**src/rtl/serial_frame_receiver.sv**
```systemverilog
// Receive side of the TRNG serial link: synchronises the async data clock, data and
// sync lines, rebuilds MSB-first bytes and hands them to a first-word-fall-through FIFO.
module serial_frame_receiver #(
  parameter int unsigned FIFODepthLog = 3,
  parameter int unsigned TimeoutLog   = 8,
  parameter int unsigned ByteCntWidth = 16
) (
  input  logic                    clk,
  input  logic                    rst,
  input  logic                    dataClkIn,
  input  logic                    dataIn,
  input  logic                    syncIn,
  output logic [7:0]              rx_byte,
  output logic                    rx_valid,
  input  logic                    rx_ready,
  output logic                    frameErr,
  output logic                    overflow,
  output logic                    aligned,
  output logic [ByteCntWidth-1:0] byteCnt
);

  localparam int unsigned Depth = 1 << FIFODepthLog;
  localparam int unsigned CntW  = FIFODepthLog + 1;

  typedef enum logic {
    HUNT = 1'b0,
    RECV = 1'b1
  } state_t;

  // Input synchronisers; the clock chain has an extra stage for edge detection
  logic [2:0] clk_sync;
  logic [1:0] data_sync;
  logic [1:0] sync_sync;

  always_ff @(posedge clk) begin
    if (rst) begin
      clk_sync  <= '0;
      data_sync <= '0;
      sync_sync <= '0;
    end else begin
      clk_sync  <= {clk_sync[1:0], dataClkIn};
      data_sync <= {data_sync[0], dataIn};
      sync_sync <= {sync_sync[0], syncIn};
    end
  end

  logic link_edge;
  logic data_bit;
  logic sync_bit;

  assign link_edge = clk_sync[1] & ~clk_sync[2];
  assign data_bit  = data_sync[1];
  assign sync_bit  = sync_sync[1];

  // Framing FSM state and datapath
  state_t                state;
  state_t                state_next;
  logic [2:0]            bit_cnt;
  logic [2:0]            bit_cnt_next;
  logic [7:0]            shreg;
  logic [7:0]            shreg_next;
  logic [TimeoutLog-1:0] idle_cnt;
  logic [TimeoutLog-1:0] idle_cnt_next;
  logic                  frame_err_next;
  logic                  done;
  logic                  done_next;
  logic [7:0]            done_byte;
  logic [7:0]            done_byte_next;

  always_ff @(posedge clk) begin
    if (rst) begin
      state     <= HUNT;
      bit_cnt   <= '0;
      shreg     <= '0;
      idle_cnt  <= '0;
      frameErr  <= 1'b0;
      aligned   <= 1'b0;
      done      <= 1'b0;
      done_byte <= '0;
    end else begin
      state     <= state_next;
      bit_cnt   <= bit_cnt_next;
      shreg     <= shreg_next;
      idle_cnt  <= idle_cnt_next;
      frameErr  <= frame_err_next;
      aligned   <= (state_next == RECV);
      done      <= done_next;
      done_byte <= done_byte_next;
    end
  end

  always_comb begin
    state_next     = state;
    bit_cnt_next   = bit_cnt;
    shreg_next     = shreg;
    idle_cnt_next  = '0;
    frame_err_next = 1'b0;
    done_next      = 1'b0;
    done_byte_next = done_byte;
    case (state)
      HUNT: begin
        if (link_edge && sync_bit) begin
          shreg_next   = {7'b0, data_bit};
          bit_cnt_next = 3'd1;
          state_next   = RECV;
        end
      end
      RECV: begin
        if (link_edge) begin
          if (sync_bit) begin
            // A sync mid-byte means the sender restarted; drop the partial byte
            frame_err_next = (bit_cnt != 3'd0);
            shreg_next     = {7'b0, data_bit};
            bit_cnt_next   = 3'd1;
          end else begin
            shreg_next   = {shreg[6:0], data_bit};
            bit_cnt_next = bit_cnt + 3'd1;
            if (bit_cnt == 3'd7) begin
              done_next      = 1'b1;
              done_byte_next = {shreg[6:0], data_bit};
            end
          end
        end else if (bit_cnt != 3'd0) begin
          if (idle_cnt == {TimeoutLog{1'b1}}) begin
            frame_err_next = 1'b1;
            bit_cnt_next   = 3'd0;
            state_next     = HUNT;
          end else begin
            idle_cnt_next = idle_cnt + TimeoutLog'(1);
          end
        end
      end
      default: state_next = HUNT;
    endcase
  end

  // Output FIFO with registered head (first-word fall-through)
  logic [7:0]              mem [Depth];
  logic [FIFODepthLog-1:0] wr_ptr;
  logic [FIFODepthLog-1:0] rd_ptr;
  logic [FIFODepthLog-1:0] rd_ptr_next;
  logic [CntW-1:0]         count;
  logic [CntW-1:0]         count_next;
  logic [CntW-1:0]         count_after_rd;
  logic                    rd;
  logic                    wr_ok;
  logic                    drop;
  logic [7:0]              head_next;

  always_comb begin
    rd             = rx_valid & rx_ready;
    wr_ok          = done & ((count != CntW'(Depth)) | rd);
    drop           = done & ~wr_ok;
    rd_ptr_next    = rd ? rd_ptr + FIFODepthLog'(1) : rd_ptr;
    count_after_rd = count - CntW'(rd);
    count_next     = count_after_rd + CntW'(wr_ok);
    head_next      = rx_byte;
    // A write into an empty FIFO bypasses the memory straight to the head
    if (wr_ok && (count_after_rd == '0)) begin
      head_next = done_byte;
    end else if (count_next != '0) begin
      head_next = mem[rd_ptr_next];
    end
  end

  always_ff @(posedge clk) begin
    if (!rst && wr_ok) begin
      mem[wr_ptr] <= done_byte;
    end
  end

  always_ff @(posedge clk) begin
    if (rst) begin
      wr_ptr   <= '0;
      rd_ptr   <= '0;
      count    <= '0;
      rx_valid <= 1'b0;
      rx_byte  <= '0;
      overflow <= 1'b0;
      byteCnt  <= '0;
    end else begin
      if (wr_ok) begin
        wr_ptr <= wr_ptr + FIFODepthLog'(1);
      end
      rd_ptr   <= rd_ptr_next;
      count    <= count_next;
      rx_valid <= (count_next != '0);
      rx_byte  <= head_next;
      overflow <= overflow | drop;
      byteCnt  <= byteCnt + ByteCntWidth'(wr_ok);
    end
  end

endmodule

```
**config.mk**
```make
export PLATFORM = asap7
export DESIGN_NAME = serial_frame_receiver
export DESIGN_NICKNAME = d
export VERILOG_FILES = /design/src/rtl/serial_frame_receiver.sv
export SDC_FILE = /design/constraint.sdc
export NUM_CORES = 1
export LEC_CHECK = 0
export BUFFER_PORTS_ARGS = -buffer_cell BUFx2_ASAP7_75t_R
export CELL_PAD_IN_SITES_DETAIL_PLACEMENT = 1
export CELL_PAD_IN_SITES_GLOBAL_PLACEMENT = 1
export CORE_MARGIN = 1.2
export CORE_UTILIZATION = 54
export CORNER = WC
export DETAILED_ROUTE_END_ITERATION = 8
export PLACE_DENSITY_LB_ADDON = 0.1
export SYNTH_ARGS = -nofsm -noshare
export SYNTH_HDL_FRONTEND = slang
export SYNTH_SLANG_ARGS = --single-unit
```
**constraint.sdc**
```tcl
# times in ps, capacitances in fF
create_clock -name clk -period 1240 [get_ports clk]
set_input_delay 248 -clock clk [delete_from_list [all_inputs] [get_ports clk]]
set_output_delay 248 -clock clk [all_outputs]
set_load 5 [all_outputs]
```
**asap7_excerpts/config.mk**
```make
# Some lines of asap7/config.mk
# A value set with ?= is a default, which the design's own settings replace.
export DONT_USE_CELLS          = *x1p*_ASAP7* *xp*_ASAP7*
export DONT_USE_CELLS          += SDF* ICG*
export PLACE_DENSITY ?= 0.60
export MIN_ROUTING_LAYER       ?= M2
export MIN_CLK_ROUTING_LAYER   ?= M4
export MAX_ROUTING_LAYER       ?= M7
```
**asap7_excerpts/tech.lef**
```lef
# Some lines of asap7/lef/asap7_tech_1x_201209.lef
LAYER M1
  TYPE ROUTING ;
  DIRECTION VERTICAL ;
  PITCH 0.036 ;
  WIDTH 0.018 ;
END M1
LAYER M2
  TYPE ROUTING ;
  DIRECTION HORIZONTAL ;
  WIDTH 0.018 ;
  PITCH 0.045 0.036 ;
END M2
LAYER M3
  TYPE ROUTING ;
  DIRECTION VERTICAL ;
  PITCH 0.036 ;
  WIDTH 0.018 ;
END M3
LAYER M4
  TYPE ROUTING ;
  DIRECTION HORIZONTAL ;
  PITCH 0.048 ;
  WIDTH 0.024 ;
END M4
LAYER M5
  TYPE ROUTING ;
  DIRECTION VERTICAL ;
  PITCH 0.048 ;
  WIDTH 0.024 ;
END M5
LAYER M6
  TYPE ROUTING ;
  DIRECTION HORIZONTAL ;
  PITCH 0.064 ;
  WIDTH 0.032 ;
END M6
LAYER M7
  TYPE ROUTING ;
  DIRECTION VERTICAL ;
  PITCH 0.064 ;
  WIDTH 0.032 ;
  TYPE ROUTING ;
  DIRECTION VERTICAL ;
END M7
# Some lines of asap7/lef/asap7sc7p5t_28_R_1x_220121a.lef
SITE asap7sc7p5t
  CLASS CORE ;
  SIZE 0.054 BY 0.270 ;
END asap7sc7p5t
```
**asap7_excerpts/setRC.tcl**
```tcl
# Some lines of asap7/setRC.tcl
# Resistance in kohm and capacitance in fF, per um of wire. Final timing uses extracted values instead.
set_layer_rc -layer M2 -resistance 4.62311E-02 -capacitance 1.84542E-01
set_layer_rc -layer M3 -resistance 3.63251E-02 -capacitance 1.53955E-01
set_layer_rc -layer M4 -resistance 2.03083E-02 -capacitance 1.89434E-01
set_layer_rc -layer M5 -resistance 1.93005E-02 -capacitance 1.71593E-01
set_layer_rc -layer M6 -resistance 1.18619E-02 -capacitance 1.76146E-01
set_layer_rc -layer M7 -resistance 1.25311E-02 -capacitance 1.47030E-01
set_wire_rc -signal -resistance 3.23151E-02 -capacitance 1.73323E-01
set_wire_rc -clock -resistance 5.13971E-02 -capacitance 1.44549E-01
```
**asap7_excerpts/cells.lib**
```liberty
/* Excerpt of the cell library that the flow read, with its values unchanged. It holds, for a
   selection of cell families, the type with the most total area after synthesis of run 1. Some
   cells of the worst setup path after layout of run 1 are included. Delay tables are given for some
   arcs of that path, cut to the rows and columns near its slews and loads. Units and nominal
   conditions, the same in each file, are given once. Other cells, attributes and tables are
   omitted. */
/* asap7/lib/NLDM/asap7sc7p5t_AO_RVT_SS_nldm_211120.lib.gz */
library (asap7sc7p5t_AO_RVT_SS_nldm_211120) {
  delay_model : table_lookup;
  capacitive_load_unit (1,ff);
  leakage_power_unit : "1pW";
  time_unit : "1ps";
  voltage_unit : "1V";
  nom_temperature : 100;
  nom_voltage : 0.63;
  operating_conditions (PVT_0P63V_100C) {
    process : 1;
    temperature : 100;
    voltage : 0.63;
  }
  cell (AOI21x1_ASAP7_75t_R) {
    area : 0.11664;
    leakage_power () {
      value : 1808.77;
    }
    pin (Y) {
      direction : output;
      function : "(!A1 * !B) + (!A2 * !B)";
    }
    pin (A1) {
      direction : input;
      capacitance : 1.02945;
    }
    pin (A2) {
      direction : input;
      capacitance : 0.885352;
    }
    pin (B) {
      direction : input;
      capacitance : 1.06635;
    }
  }
}
/* asap7/lib/NLDM/asap7sc7p5t_INVBUF_RVT_SS_nldm_220122.lib.gz */
library (asap7sc7p5t_INVBUF_RVT_SS_nldm_211120) {
  lu_table_template (delay_template_7x7_x1) {
    variable_1 : input_net_transition;
    variable_2 : total_output_net_capacitance;
  }
  cell (BUFx2_ASAP7_75t_R) {
    area : 0.0729;
    pin (Y) {
      direction : output;
      function : "A";
      timing () {
        related_pin : "A";
        timing_sense : positive_unate;
        timing_type : combinational;
        cell_fall (delay_template_7x7_x1) {
          index_1 ("80, 160, 320");
          index_2 ("11.52, 23.04");
          values ( \
            "78.8034, 106.827", \
            "94.6481, 122.853", \
            "115.247, 143.56" \
          );
        }
      }
    }
    pin (A) {
      direction : input;
      capacitance : 0.5065;
    }
  }
  cell (INVx4_ASAP7_75t_R) {
    area : 0.08748;
    pin (Y) {
      direction : output;
      function : "!A";
      timing () {
        related_pin : "A";
        timing_sense : negative_unate;
        timing_type : combinational;
        cell_fall (delay_template_7x7_x1) {
          index_1 ("40, 80");
          index_2 ("2.88, 5.76, 11.52");
          values ( \
            "17.1784, 22.9865, 31.6428", \
            "23.169, 31.2518, 43.417" \
          );
        }
      }
    }
    pin (A) {
      direction : input;
      capacitance : 2.17094;
    }
  }
}
/* asap7/lib/NLDM/asap7sc7p5t_OA_RVT_SS_nldm_211120.lib.gz */
library (asap7sc7p5t_OA_RVT_SS_nldm_211120) {
  lu_table_template (delay_template_7x7_x1) {
    variable_1 : input_net_transition;
    variable_2 : total_output_net_capacitance;
  }
  cell (OA211x2_ASAP7_75t_R) {
    area : 0.11664;
    pin (Y) {
      direction : output;
      function : "(A1 * B * C) + (A2 * B * C)";
      timing () {
        related_pin : "A2";
        timing_sense : positive_unate;
        timing_type : combinational;
        cell_fall (delay_template_7x7_x1) {
          index_1 ("20, 40, 80");
          index_2 ("1.44, 2.88");
          values ( \
            "52.4528, 58.554", \
            "58.2497, 64.3504", \
            "70.5449, 76.6304" \
          );
        }
      }
    }
    pin (A1) {
      direction : input;
      capacitance : 0.452518;
    }
    pin (A2) {
      direction : input;
      capacitance : 0.481403;
    }
    pin (B) {
      direction : input;
      capacitance : 0.364942;
    }
    pin (C) {
      direction : input;
      capacitance : 0.375156;
    }
  }
}
/* asap7/lib/NLDM/asap7sc7p5t_SEQ_RVT_SS_nldm_220123.lib */
library (asap7sc7p5t_SEQ_RVT_SS_nldm_220123) {
  cell (DFFHQNx1_ASAP7_75t_R) {
    area : 0.2916;
    leakage_power () {
      value : 3148.24;
    }
    pin (QN) {
      direction : output;
      function : "IQN";
    }
    pin (CLK) {
      direction : input;
      capacitance : 0.446638;
    }
    pin (D) {
      direction : input;
      capacitance : 0.524726;
    }
    ff (IQN,IQNN) {
      clocked_on : "CLK";
      next_state : "!D";
    }
  }
}
/* asap7/lib/NLDM/asap7sc7p5t_SIMPLE_RVT_SS_nldm_211120.lib.gz */
library (asap7sc7p5t_SIMPLE_RVT_SS_nldm_211120) {
  lu_table_template (delay_template_7x7_x1) {
    variable_1 : input_net_transition;
    variable_2 : total_output_net_capacitance;
  }
  cell (AND2x2_ASAP7_75t_R) {
    area : 0.08748;
    leakage_power () {
      value : 2258.46;
    }
    pin (Y) {
      direction : output;
      function : "(A * B)";
    }
    pin (A) {
      direction : input;
      capacitance : 0.447496;
    }
    pin (B) {
      direction : input;
      capacitance : 0.490388;
    }
  }
  cell (AND3x2_ASAP7_75t_R) {
    area : 0.10206;
    pin (Y) {
      direction : output;
      function : "(A * B * C)";
      timing () {
        related_pin : "B";
        timing_sense : positive_unate;
        timing_type : combinational;
        cell_fall (delay_template_7x7_x1) {
          index_1 ("20, 40");
          index_2 ("1.44, 2.88");
          values ( \
            "30.6019, 35.0085", \
            "37.4203, 41.8684" \
          );
        }
      }
    }
    pin (A) {
      direction : input;
      capacitance : 0.548068;
    }
    pin (B) {
      direction : input;
      capacitance : 0.509482;
    }
    pin (C) {
      direction : input;
      capacitance : 0.542222;
    }
  }
  cell (NAND2x1_ASAP7_75t_R) {
    area : 0.08748;
    leakage_power () {
      value : 1019.9;
    }
    pin (Y) {
      direction : output;
      function : "(!A) + (!B)";
    }
    pin (A) {
      direction : input;
      capacitance : 0.924899;
    }
    pin (B) {
      direction : input;
      capacitance : 0.924444;
    }
  }
  cell (NAND2x2_ASAP7_75t_R) {
    area : 0.1458;
    pin (Y) {
      direction : output;
      function : "(!A) + (!B)";
      timing () {
        related_pin : "A";
        timing_sense : negative_unate;
        timing_type : combinational;
        cell_rise (delay_template_7x7_x1) {
          index_1 ("80, 160");
          index_2 ("23.04, 46.08, 92.16");
          values ( \
            "112.696, 186.399, 333.479", \
            "143.117, 216.346, 364.073" \
          );
        }
      }
    }
    pin (A) {
      direction : input;
      capacitance : 1.79122;
    }
    pin (B) {
      direction : input;
      capacitance : 1.91095;
    }
  }
  cell (OR3x1_ASAP7_75t_R) {
    area : 0.08748;
    pin (Y) {
      direction : output;
      function : "(A) + (B) + (C)";
      timing () {
        related_pin : "C";
        timing_sense : positive_unate;
        timing_type : combinational;
        cell_fall (delay_template_7x7_x1) {
          index_1 ("10, 20, 40, 80");
          index_2 ("2.88, 5.76, 11.52, 23.04");
          values ( \
            "58.8612, 74.3498, 102.966, 158.86", \
            "60.8392, 76.32, 104.954, 160.882", \
            "64.4735, 79.9924, 108.598, 164.506", \
            "70.8082, 86.4769, 115.17, 171.063" \
          );
        }
      }
    }
    pin (A) {
      direction : input;
      capacitance : 0.549179;
    }
    pin (B) {
      direction : input;
      capacitance : 0.510903;
    }
    pin (C) {
      direction : input;
      capacitance : 0.511424;
    }
  }
}
```
# The excerpt's cells in the synthesized netlist of run 1
synth_cells_by_type:
  columns: ["cell_type", "count", "area_um2"]
  rows:
  - ["DFFHQNx1", 136, 39.658]
  - ["AOI21x1", 52, 6.065]
  - ["AND2x2", 69, 6.036]
  - ["NAND2x1", 52, 4.549]
  - ["BUFx2", 35, 2.552]
  - ["OR3x1", 25, 2.187]
  - ["OA211x2", 18, 2.100]
  - ["AND3x2", 3, 0.306]
  - ["NAND2x2", 2, 0.292]
  - ["INVx4", 2, 0.175]
  - ["types not in the excerpt (26)", 300, 30.064]
  - ["total", 694, 93.983]

# Worst setup path after layout of run 1, arc by arc
# With extracted wires. A load is pins plus wire; the timer also models wire resistance, so a delay can differ from the table's value at that load.
layout_path_start:
  path_type: "input-to-reg"
  port_arrival_ps: 248.0
layout_arcs:
  columns: ["cell_type", "pins", "edges", "input_wire_delay_ps", "in_slew_ps", "load_fF", "cell_delay_ps"]
  rows:
  - ["BUFx2", "A->Y", "rise->rise", 0.0, 0.1, 7.01, 41.1]
  - ["INVx4", "A->Y", "rise->fall", 1.1, 57.2, 3.51, 21.2]
  - ["OR3x1", "C->Y", "fall->fall", 0.2, 22.6, 9.93, 96.5]
  - ["BUFx2", "A->Y", "fall->fall", 1.6, 115.6, 17.92, 99.7]
  - ["NAND2x2", "A->Y", "fall->rise", 1.5, 104.4, 25.97, 128.5]
  - ["AOI211x1", "A2->Y", "rise->fall", 5.6, 216.2, 0.76, 67.4]
  - ["OA211x2", "A2->Y", "fall->fall", 0.1, 69.7, 0.80, 64.7]
  - ["OR4x1", "B->Y", "fall->fall", 0.1, 23.2, 0.70, 56.7]
  - ["AND3x2", "B->Y", "fall->fall", 0.1, 23.1, 0.59, 29.0]
layout_path_end:
  arrival_time_ps: 863.1
  t_required_ps: 1346.8
  slack_ps: 483.7

==> reports/metrics.cfg, run 1 <==
[yosys]
yosysTopAreaCellShare_pct = 42.20
synthArstFlopShare_pct = 0
ys_warn_count = 1
synth.avg_cell_area_um2 = 0.1354
synth_area_um2 = 93.98
yosys-top-cells-count = DFFHQNx1, AND2x2, AND3x1
ys_ff_latch = 136
seq_area_frac_synth_pct = 42.20
synth_nets = 700
synthTopCellsByArea = DFFHQNx1, AOI21x1, AND2x2
synth_cell_types = 36
ys.flop_type = DFFHQNx1
synth.most_common_cell = DFFHQNx1
synth_top_area_cell = DFFHQNx1
synthCells = 694

[clock_network]
cts_tree = built
cts.sinks = 136
cts_setup_buffers = 0
htree_levels = 4
cts_buffer_depth = 2
clock_latency_ps = 124
cts-buffers-inserted = 17
cts_root_buf = BUFx4
cts_resized = 0
ctsHoldBuffers = 0
clkTransAtPathRegs_ps = 24

[global_routing]
grt_pass1_vias = 5689
grt_max_degree = 36
grt_overflow = 0
grt_usage_pct = 9.416
grt_pass1_wl_mm = 2.961

[detailed_routing]
drt_first_pass_iters = 3
route.detailed.drc = 0
drtAntennaViolNets = 0
drt_iter0_drc = 108
wl_per_cell_um = 2.270
routed_via_density = 7.402
totalWireLength_mm = 1.830
vias = 5966

[cells_and_area]
diodes = 0
area_growth_pct = 8.578
fin_nets = 703
drive_above_1_share_pct = 31.69
nFillCells = 1159
final-instance-count-excl-fill = 806

[sta]
worst_clock_skew_ps = 8.221
setup_viol = 0
slew-limit-headroom_pct = 31.16
final.period_utilization_pct = 60.99
min_period_ps = 756.3
fin_tns_setup_ps = 0
grt_setup_unrepaired = false
drv_slew = 0
worstMarginPinSlew_ps = 220.3
final-hold-violation-count = 0
max_freq_mhz = 1322

[placed_design]
dpl.cell_count = 774
port-buffer-count = 33
gp_congestion = 0.5812
hpwl_mm = 1.334

[outcome]
status = complete, no violations

[worst_setup_path]
critPathMaxStageDelay_ps = 129
critPathSlowestCell = NAND2x2
setup.worst_path.start_class = input port
cp.required_ps = 1347
crit_path_frequent_cell = BUFx2
rrSetupSlack_ps = 548
cp-startpoint = rx_ready
worstReg2RegEnd = rx_byte[5]
cp.arrival_ps = 863
cp_max_fo = 30
rr_worst_depth = 7
critPathKind = input port to flop
end_kind = flop
path_buf_inv = 3
path_delay_family = simple AND/OR/NAND/NOR gates
crit_chain = BUFx2, INVx4, OR3x1, BUFx2, NAND2x2, AOI211x1, OA211x2, OR4x1, AND3x2
reg2reg_from = rx_valid

[hold_path]
holdCritPathClass = flop to flop
min_to = sync_sync[1]
min_from = sync_sync[0]
holdPathStages = 1

[floorplanning]
core_area_um2 = 170.1
dieArea_um2 = 243.1
die_w_um = 15.59
rows = 48
ioPinCount = 34
die_y_um = 15.59
start_util_pct = 55.26

[flow_run]
cap_viol_max_count = 0

[power]
ir_worst_vdd_mv = 0.9395
p_leak_nw = 1369
power_density_mw_per_mm2 = 2764

[metal layers]
layer / routed length, um / global-route usage, % / part of all wire, %
M7: 0 / 0 / 0
M6: 0 / 0 / 0
M5: 34 / 2.488 / 1.9
M4: 82 / 1.893 / 4.5
M3: 899 / 18.56 / 49
M2: 814 / 22.93 / 44
[worst reg2reg max path: stages (launching register included)]
cell      delay [ps]
DFFHQNx1         118
OR3x1            111
BUFx2            101
NAND2x2          130
AOI211x1          73
OA211x2           65
OR4x1             57
AND3x2            29
[worst max-delay path by stage]
stage | to | slack, ps | depth (start not counted)
floorplan | rx_byte[4] | 641 | 9
detailed placement | rx_byte[5] | 371 | 9
global placement | rx_byte[4] | 395 | 9
global route | rx_byte[5] | 462 | 9
CTS | rx_byte[5] | 492 | 9
finish | rx_byte[5] | 484 | 9
[report_power, final]
| part | switching [mW] | internal, mW |
|---|---|---|
| clock | 0.0460 | 0.0739 |
| combinational | 0.0285 | 0.0189 |
| sequential | 0.00435 | 0.109 |
| total | 0.0788 | 0.202 |
[state kept, by name (all words and copies together), names as in the netlist, 4 cells and up]
signal / cells
shreg: 7
done_byte: 8
mem: 64
idle_cnt: 8
byteCnt: 16
count: 4
rx_byte: 8
[logic make-up after synthesis]
kind of cell              after synthesis  share of synthesized area, %
buffers and inverters                 105                         7.493
xor gates and xnor gates               14                         2.420
and+or+nand+nor                       262                         25.10
AOI/OAI and AO/OA                     177                         22.79
DFF                                   136                         42.20
[layout by cell type (no fill, tap or decap), types with 8 or more instances in the layout]
cell      netlist  routed
AO21x1         20      20
INVx1          50      49
AOI21x1        52      52
OR3x1          25      25
AND2x2         69      69
BUFx2          35      36
OAI21x1        12      12
OA21x2         38      38
BUFx10          0      18
AOI211x1       21      21
DFFHQNx1      136     136
NOR2x1         21      21
NAND2x1        52      52
OR4x1          16      16
XNOR2x2         8       8
OA211x2        18      18
AND3x1         60      60
[final cells by class]
cell class | count | area (um^2) | area share, %
timing repair buffer | 36 | 2.624 | 2.572
sequential | 136 | 39.66 | 38.86
multi-input combinational | 453 | 47.28 | 46.34
inverter | 53 | 2.435 | 2.386
tap | 96 | 2.799 | 2.743
clock inverter | 9 | 2.041 | 2.000
clock buffer | 23 | 5.205 | 5.101
[stage by stage]
stage	worst slack, ps	power (mW)	utilization, %	cell area [um^2]	hold slack (ps)
floorplan	641.2	0.1613	-	93.98	71.70
global placement	394.7	0.1641	55.74	94.80	75.01
detailed placement	371.0	0.1649	55.74	94.80	74.86
CTS	492.3	0.2830	60.01	102.0	72.60
global route	462.4	0.2894	60.01	102.0	76.52
finish	483.7	0.2820	60.01	102.0	71.02
No activity file was read; power rests on OpenSTA's default activity.
==> run 2, diff against run 1 <==
--- a/config.mk
+++ b/config.mk
@@ -9,7 +9,7 @@
 export CELL_PAD_IN_SITES_DETAIL_PLACEMENT = 1
 export CELL_PAD_IN_SITES_GLOBAL_PLACEMENT = 1
 export CORE_MARGIN = 1.2
-export CORE_UTILIZATION = 54
+export CORE_UTILIZATION = 45
 export CORNER = WC
 export DETAILED_ROUTE_END_ITERATION = 8
 export PLACE_DENSITY_LB_ADDON = 0.1
==> constraint.sdc (replaced) <==
# times in ps, capacitances in fF
create_clock -name clk -period 670 [get_ports clk]
set_input_delay 134 -clock clk [delete_from_list [all_inputs] [get_ports clk]]
set_output_delay 134 -clock clk [all_outputs]
set_load 5 [all_outputs]
==> run 2 against run 1 <==
Net effect:
- routed wire length is 4.4% higher
- non-clock buffer count rose by 5
- combinational power rose by 84%
- largest cell class unchanged
- final cell count up 1.4%
- highest routed layer unchanged
- largest power group unchanged
==> reports/metrics.cfg, run 2 (synthesis results as in run 1) <==
[global_routing]
grt_pass1_wl_mm = 3.028  ; +2.3%
grt_usage_pct = 8.404  ; -1.0 points
grt_max_degree = 35  ; -2.8%
use_m3_pct = 16.28  ; -2.3 points
grt_overflow = 0  ; unchanged
gr-max-usage-layer = M2
use_m4_pct = 2.016  ; +0.12 points
grt_util_m2_pct = 20.81  ; -2.1 points
grt_pass1_vias = 5671  ; -0.32%

[floorplanning]
die_y_um = 16.85  ; +8.1%
ioPinCount = 34  ; unchanged
start_util_pct = 46.60  ; -8.7 points
rows = 52  ; +8.3%
die_w_um = 16.85  ; +8.1%
dieArea_um2 = 284.0  ; +17%
core_area_um2 = 201.7  ; +19%

[worst_setup_path]
critPathKind = flop to flop
setup.worst_path.start_class = flop
cp.arrival_ps = 669  ; -195 ps
cp_max_fo = 30  ; unchanged
rrSetupSlack_ps = 116  ; -433 ps
end_kind = flop
cp.required_ps = 784  ; -563 ps

[detailed_routing]
drt_first_pass_iters = 4  ; +1
routed_via_density = 7.258  ; -1.9%
drtAntennaViolNets = 0  ; unchanged
wl_per_cell_um = 2.339  ; +3.0%
drt_iter0_drc = 94  ; -13%
totalWireLength_mm = 1.911  ; +4.4%
route.detailed.drc = 0  ; unchanged
vias = 5930  ; -0.60%

[cells_and_area]
fin_nets = 708  ; +0.71%
nFillCells = 1296  ; +12%
fin_util_pct = 50.41  ; -9.6 points
area_growth_pct = 8.175
largest-register = mem
fin_area_um2 = 101.7  ; -0.37%
final_cell_mix = DFFHQNx1, AND2x2, AND3x1, NAND2x1, AOI21x1
layout_commonest_cell = DFFHQNx1
reg.largest.list = mem (64), byteCnt (16)
diodes = 0  ; unchanged
final-instance-count-excl-fill = 817  ; +1.4%
drive_above_1_share_pct = 31.98  ; +0.29 points
largest_register_ffs = 64  ; unchanged

[sta]
drv_slew = 0  ; unchanged
final.period_utilization_pct = 82.75
slew-limit-headroom_pct = 32.58  ; +1.4 points
grt_setup_unrepaired = false
max_freq_mhz = 1804
min_period_ps = 554.5
final-hold-violation-count = 0  ; unchanged
fin_tns_setup_ps = 0  ; unchanged
worst_clock_skew_ps = 8.910  ; +0.6897 ps
worstMarginPinSlew_ps = 215.7  ; -4.536 ps
setup_viol = 0  ; unchanged

[placed_design]
dpl.cell_count = 787  ; +1.7%
place_area_um2 = 95.41  ; +0.65%
port-buffer-count = 33  ; unchanged
gp_congestion = 0.5887  ; +1.3%
hpwl_mm = 1.376  ; +3.2%

[hold_path]
holdCritPathClass = input port to flop

[clock_network]
cts_setup_buffers = 0  ; unchanged
clkTransAtPathRegs_ps = 24  ; about the same
cts-buffers-inserted = 17  ; unchanged
cts_tree = built
cts.sinks = 136  ; unchanged
htree_levels = 4  ; unchanged
ctsHoldBuffers = 0  ; unchanged
cts_root_buf = BUFx4
cts_resized = 0  ; unchanged
clock_latency_ps = 124  ; about the same
cts_buffer_depth = 2  ; unchanged

[flow_run]
cap_viol_max_count = 0  ; unchanged

[power]
p_leak_nw = 1381  ; +0.85%
power_density_mw_per_mm2 = 5148  ; +86%
ir_worst_vdd_mv = 1.719  ; +83%

[outcome]
status = complete, no violations

-- run 2: cell types whose count changed in the layout (fill, tap and decap cells not counted) --
cell | previous run | this run
CKINVDCx5p33 | 4 | 0
INVx6 | 2 | 0
BUFx3 | 0 | 1
INVx3 | 1 | 2
INVx5 | 1 | 3
CKINVDCx6p67 | 1 | 0
BUFx24 | 3 | 4
BUFx4f | 1 | 0
BUFx10 | 18 | 19
BUFx2 | 36 | 41
-- run 2: path summary, 6_finish.rpt --
path / to / from / depth (start not counted)
max: rx_byte[5] / rx_valid / 6
min: sync_sync[0] / syncIn / 2
min reg2reg: sync_sync[1] / sync_sync[0] / 1
max reg2reg: rx_byte[5] / rx_valid / 6
-- run 2: power breakdown --
| part | internal (mW) | switching, mW |
|---|---|---|
| Clock | 0.148 | 0.0766 |
| Combinational | 0.0351 | 0.0526 |
| Sequential | 0.202 | 0.00786 |
| Total | 0.385 | 0.137 |
-- run 2: metrics by stage --
| step | power, mW | hold WS (ps) | setup WS, ps |
|---|---|---|---|
| floorplan | 0.2974 | 71.70 | 179.5 |
| global placement | 0.3039 | 72.15 | 60.21 |
| detailed placement | 0.3048 | 72.78 | 51.90 |
| CTS | 0.5254 | 35.44 | 118.1 |
| global route | 0.5371 | 29.79 | 97.59 |
| finish | 0.5233 | 38.25 | 115.5 |
-- run 2: layout make-up --
| type | instances | area (um^2) | share of cell area (%) |
|---|---|---|---|
| timing repair buffer | 41 | 3.003 | 2.954 |
| tap | 104 | 3.033 | 2.983 |
| clock buffer | 25 | 5.803 | 5.708 |
| inverter | 53 | 2.435 | 2.395 |
| clock inverter | 5 | 0.4520 | 0.4446 |
| sequential | 136 | 39.66 | 39.01 |
| multi-input combinational | 453 | 47.28 | 46.51 |
-- run 2: per-layer routing --
metal	routed length, um	part of all wire (%)	vias to the layer above
M7	0	0	-
M2	873	46	3306
M4	89	4.7	41
M1	-	-	2367
M3	919	48	216
M5	29	1.5	0
M6	0	0	0
-- run 2: worst max-delay path: stages (launching register included) --
cell and delay (ps):
DFFHQNx1 116, OR3x1 90, NAND2x2 118, AOI211x1 64, OA211x2 64, OR4x1 56
AND3x2 29
==> run 3, diff against run 2 <==
--- a/config.mk
+++ b/config.mk
@@ -5,11 +5,12 @@
 export SDC_FILE = /design/constraint.sdc
 export NUM_CORES = 1
 export LEC_CHECK = 0
+export ABC_AREA = 1
 export BUFFER_PORTS_ARGS = -buffer_cell BUFx2_ASAP7_75t_R
 export CELL_PAD_IN_SITES_DETAIL_PLACEMENT = 1
 export CELL_PAD_IN_SITES_GLOBAL_PLACEMENT = 1
 export CORE_MARGIN = 1.2
-export CORE_UTILIZATION = 45
+export CORE_UTILIZATION = 49
 export CORNER = WC
 export DETAILED_ROUTE_END_ITERATION = 8
 export PLACE_DENSITY_LB_ADDON = 0.1
==> constraint.sdc (replaced) <==
# times in ps, capacitances in fF
create_clock -name clk -period 560 [get_ports clk]
set_input_delay 112 -clock clk [delete_from_list [all_inputs] [get_ports clk]]
set_output_delay 112 -clock clk [all_outputs]
set_load 5 [all_outputs]
==> run 3 against run 2 <==
Net effect:
- sequential power increased by 20%
- synthesized cell count is 14% higher
- clock-buffer cell count decreased by 1
- sequential share of layout area down 3.1 points
- via count increased by 7.3%
- combinational power increased by 120%
- clock power increased by 19%
- worst hold slack worse by 20 ps
- worst setup slack got worse by 88 ps
- first-iteration DRC count is the same
- register-to-register slack worse by 88 ps
- critical path depth is 3 higher
==> reports/metrics.cfg, run 3 <==
[floorplanning]
die_y_um = 16.75  ; -0.62%
dieArea_um2 = 280.5  ; -1.2%
die_w_um = 16.75  ; -0.62%
start_util_pct = 50.39  ; +3.8 points
ioPinCount = 34  ; unchanged
core_area_um2 = 200.2  ; -0.75%
rows = 52  ; unchanged

[cells_and_area]
drive_above_1_share_pct = 22.67  ; -9.3 points
layout_commonest_cell = DFFHQNx1
fin_nets = 831  ; +17%
area_growth_pct = 9.439
nFillCells = 1390  ; +7.3%
diodes = 0  ; unchanged
largest-register = mem
reg.largest.list = mem (64), byteCnt (16)
final_cell_mix = DFFHQNx1, NAND2x1, INVx1, NOR2x1, OAI21x1
fin_util_pct = 55.15  ; +4.7 points
fin_area_um2 = 110.4  ; +8.6%
largest_register_ffs = 64  ; unchanged

[sta]
worst_clock_skew_ps = 8.586  ; -0.3247 ps
slew-limit-headroom_pct = 37.37  ; +4.8 points
min_period_ps = 532.2  ; -22.25 ps
drv_slew = 0  ; unchanged
worstMarginPinSlew_ps = 200.4  ; -15.31 ps
max_freq_mhz = 1879  ; +4.2%
fin_tns_setup_ps = 0  ; unchanged
setup_viol = 0  ; unchanged
final.period_utilization_pct = 95.04  ; +12 points
grt_setup_unrepaired = false
final-hold-violation-count = 0  ; unchanged
timing.hold.ws_ps = 18.07  ; -20.17 ps

[yosys]
synth_cell_types = 32  ; -11%
ys.flop_type = DFFHQNx1
synthTopCellsByArea = DFFHQNx1, NAND2x1, NOR2x1
synth_nets = 799  ; +14%
synth.most_common_cell = DFFHQNx1
ys_ff_latch = 136  ; unchanged
yosys-top-cells-count = DFFHQNx1, NAND2x1, INVx1
synthCells = 793  ; +14%
synth_top_area_cell = DFFHQNx1
yosys.area_share.xor_xnor_pct = 1.272  ; -1.1 points
synthSimpleGateAreaFrac_pct = 29.71  ; +4.6 points
synth_comb_area_leader = simple AND/OR/NAND/NOR gates
synth_fa_ha_area_share_pct = 0  ; unchanged
synthArstFlopShare_pct = 0  ; unchanged
synth.avg_cell_area_um2 = 0.1272  ; -6.1%
ys_warn_count = 1  ; unchanged
seq_area_frac_synth_pct = 39.32  ; -2.9 points
synth_area_um2 = 100.9  ; +7.3%
yosysTopAreaCellShare_pct = 39.32  ; -2.9 points
synth_compound_area_share_pct = 20.31  ; -2.5 points

[worst_setup_path]
critPathMaxStageDelay_ps = 121  ; +3 ps
cp.required_ps = 659  ; -125 ps
setup.worst_path.start_class = flop
critPathSlowestCell = DFFHQNx1
crit_chain = INVx4, AOI21x1, AOI21x1, INVx2, OR3x1, OR3x1, BUFx6f, NAND2x1, OA21x2
critPathKind = flop to flop
cp_max_fo = 16  ; -47%
end_kind = flop
cp.arrival_ps = 632  ; -37 ps
rrSetupSlack_ps = 28  ; -88 ps

[power]
ir_worst_vdd_mv = 2.538  ; +48%
p_leak_nw = 1361  ; -1.4%
power_density_mw_per_mm2 = 6453  ; +25%
total_power_uw = 712.4  ; +36%

[detailed_routing]
wl_m2_um = 775  ; -11%
totalWireLength_mm = 1.963  ; +2.7%
drt_first_pass_iters = 4  ; unchanged
drt_iter0_drc = 94  ; unchanged
routed_via_density = 6.757  ; -6.9%
wl_m4_um = 74  ; -17%
drtAntennaViolNets = 0  ; unchanged
wl_per_cell_um = 2.084  ; -11%
vias = 6365  ; +7.3%
wl_m3_mm = 1.067  ; +16%
route.detailed.drc = 0  ; unchanged

[clock_network]
clkTransAtPathRegs_ps = 24  ; about the same
clock_latency_ps = 124  ; about the same
cts.sinks = 136  ; unchanged
cts_root_buf = BUFx4
cts-buffers-inserted = 17  ; unchanged
htree_levels = 4  ; unchanged
ctsHoldBuffers = 0  ; unchanged
cts_resized = 0  ; unchanged
cts_setup_buffers = 0  ; unchanged
cts_buffer_depth = 2  ; unchanged
cts_tree = built

[global_routing]
grt_pass1_wl_mm = 3.153  ; +4.1%
grt_pass1_vias = 6342  ; +12%
grt_overflow = 0  ; unchanged
grt_max_degree = 29  ; -17%
grt_usage_pct = 8.781  ; +0.38 points

[outcome]
status = complete, no violations

[hold_path]
holdCritPathClass = input port to flop

[placed_design]
gp_congestion = 0.5533  ; -6.0%
port-buffer-count = 33  ; unchanged
place_area_um2 = 103.9  ; +8.9%
hpwl_mm = 1.438  ; +4.5%

[flow_run]
cap_viol_max_count = 0  ; unchanged

## run 3: routing by layer
metal  track usage [%]  vias up  share of wire [%]
M1                   -     2581                  -
M2               18.25     3572                 39
M3               19.74      165                 54
M4               1.954       47                3.8
M5               2.371        0                2.3
M6                   0        0                  0
M7                   0        -                  0
## run 3: where the power goes
part	leakage (nW)	switching (mW)	internal (mW)
clock	129	0.0974	0.171
combinational	851	0.128	0.0625
sequential	381	0.00879	0.244
## run 3: kinds of logic (layout without fill, tap and decap cells)
group / Yosys count / count (layout)
flops: 136 / 136
buf+inv: 149 / 194
xor+xnor: 8 / 8
compound gates: 186 / 186
simple gates: 314 / 314
## run 3: layout make-up
| class | count | area [um^2] | share of cell area [%] |
|---|---|---|---|
| clock buffers | 24 | 5.511 | 4.993 |
| clock inverters | 8 | 0.9769 | 0.8850 |
| inverters | 109 | 5.016 | 4.544 |
| multi-input cells | 508 | 51.73 | 46.86 |
| flip-flops and latches | 136 | 39.66 | 35.93 |
| well taps | 104 | 3.033 | 2.747 |
| repair buffers | 53 | 4.461 | 4.042 |
## run 3: worst max-delay path, delay by kind of cell, from the launching register on
family / cells / cell delay, ps
AO/OA/AOI/OAI: 3 / 121
buffers and inverters: 3 / 113
flip-flops: 1 / 121
AND/OR/NAND/NOR: 3 / 144
## run 3: final timing paths
check / depth (start not counted) / to / from
max: 9 / mem[0][7] / rx_valid
min: 2 / clk_sync[0] / dataClkIn
max reg2reg: 9 / mem[0][7] / rx_valid
min reg2reg: 1 / sync_sync[1] / sync_sync[0]
## run 3: through the flow
| stage | std cells | setup slack (ps) |
|---|---|---|
| 2_1_floorplan | 793 | 55.35 |
| 3_3_place_gp | 910 | 16.49 |
| 3_5_place_dp | 910 | 16.56 |
| 4_1_cts | 942 | 32.08 |
| 5_1_grt | 942 | 9.963 |
| 6_report | 942 | 27.79 |
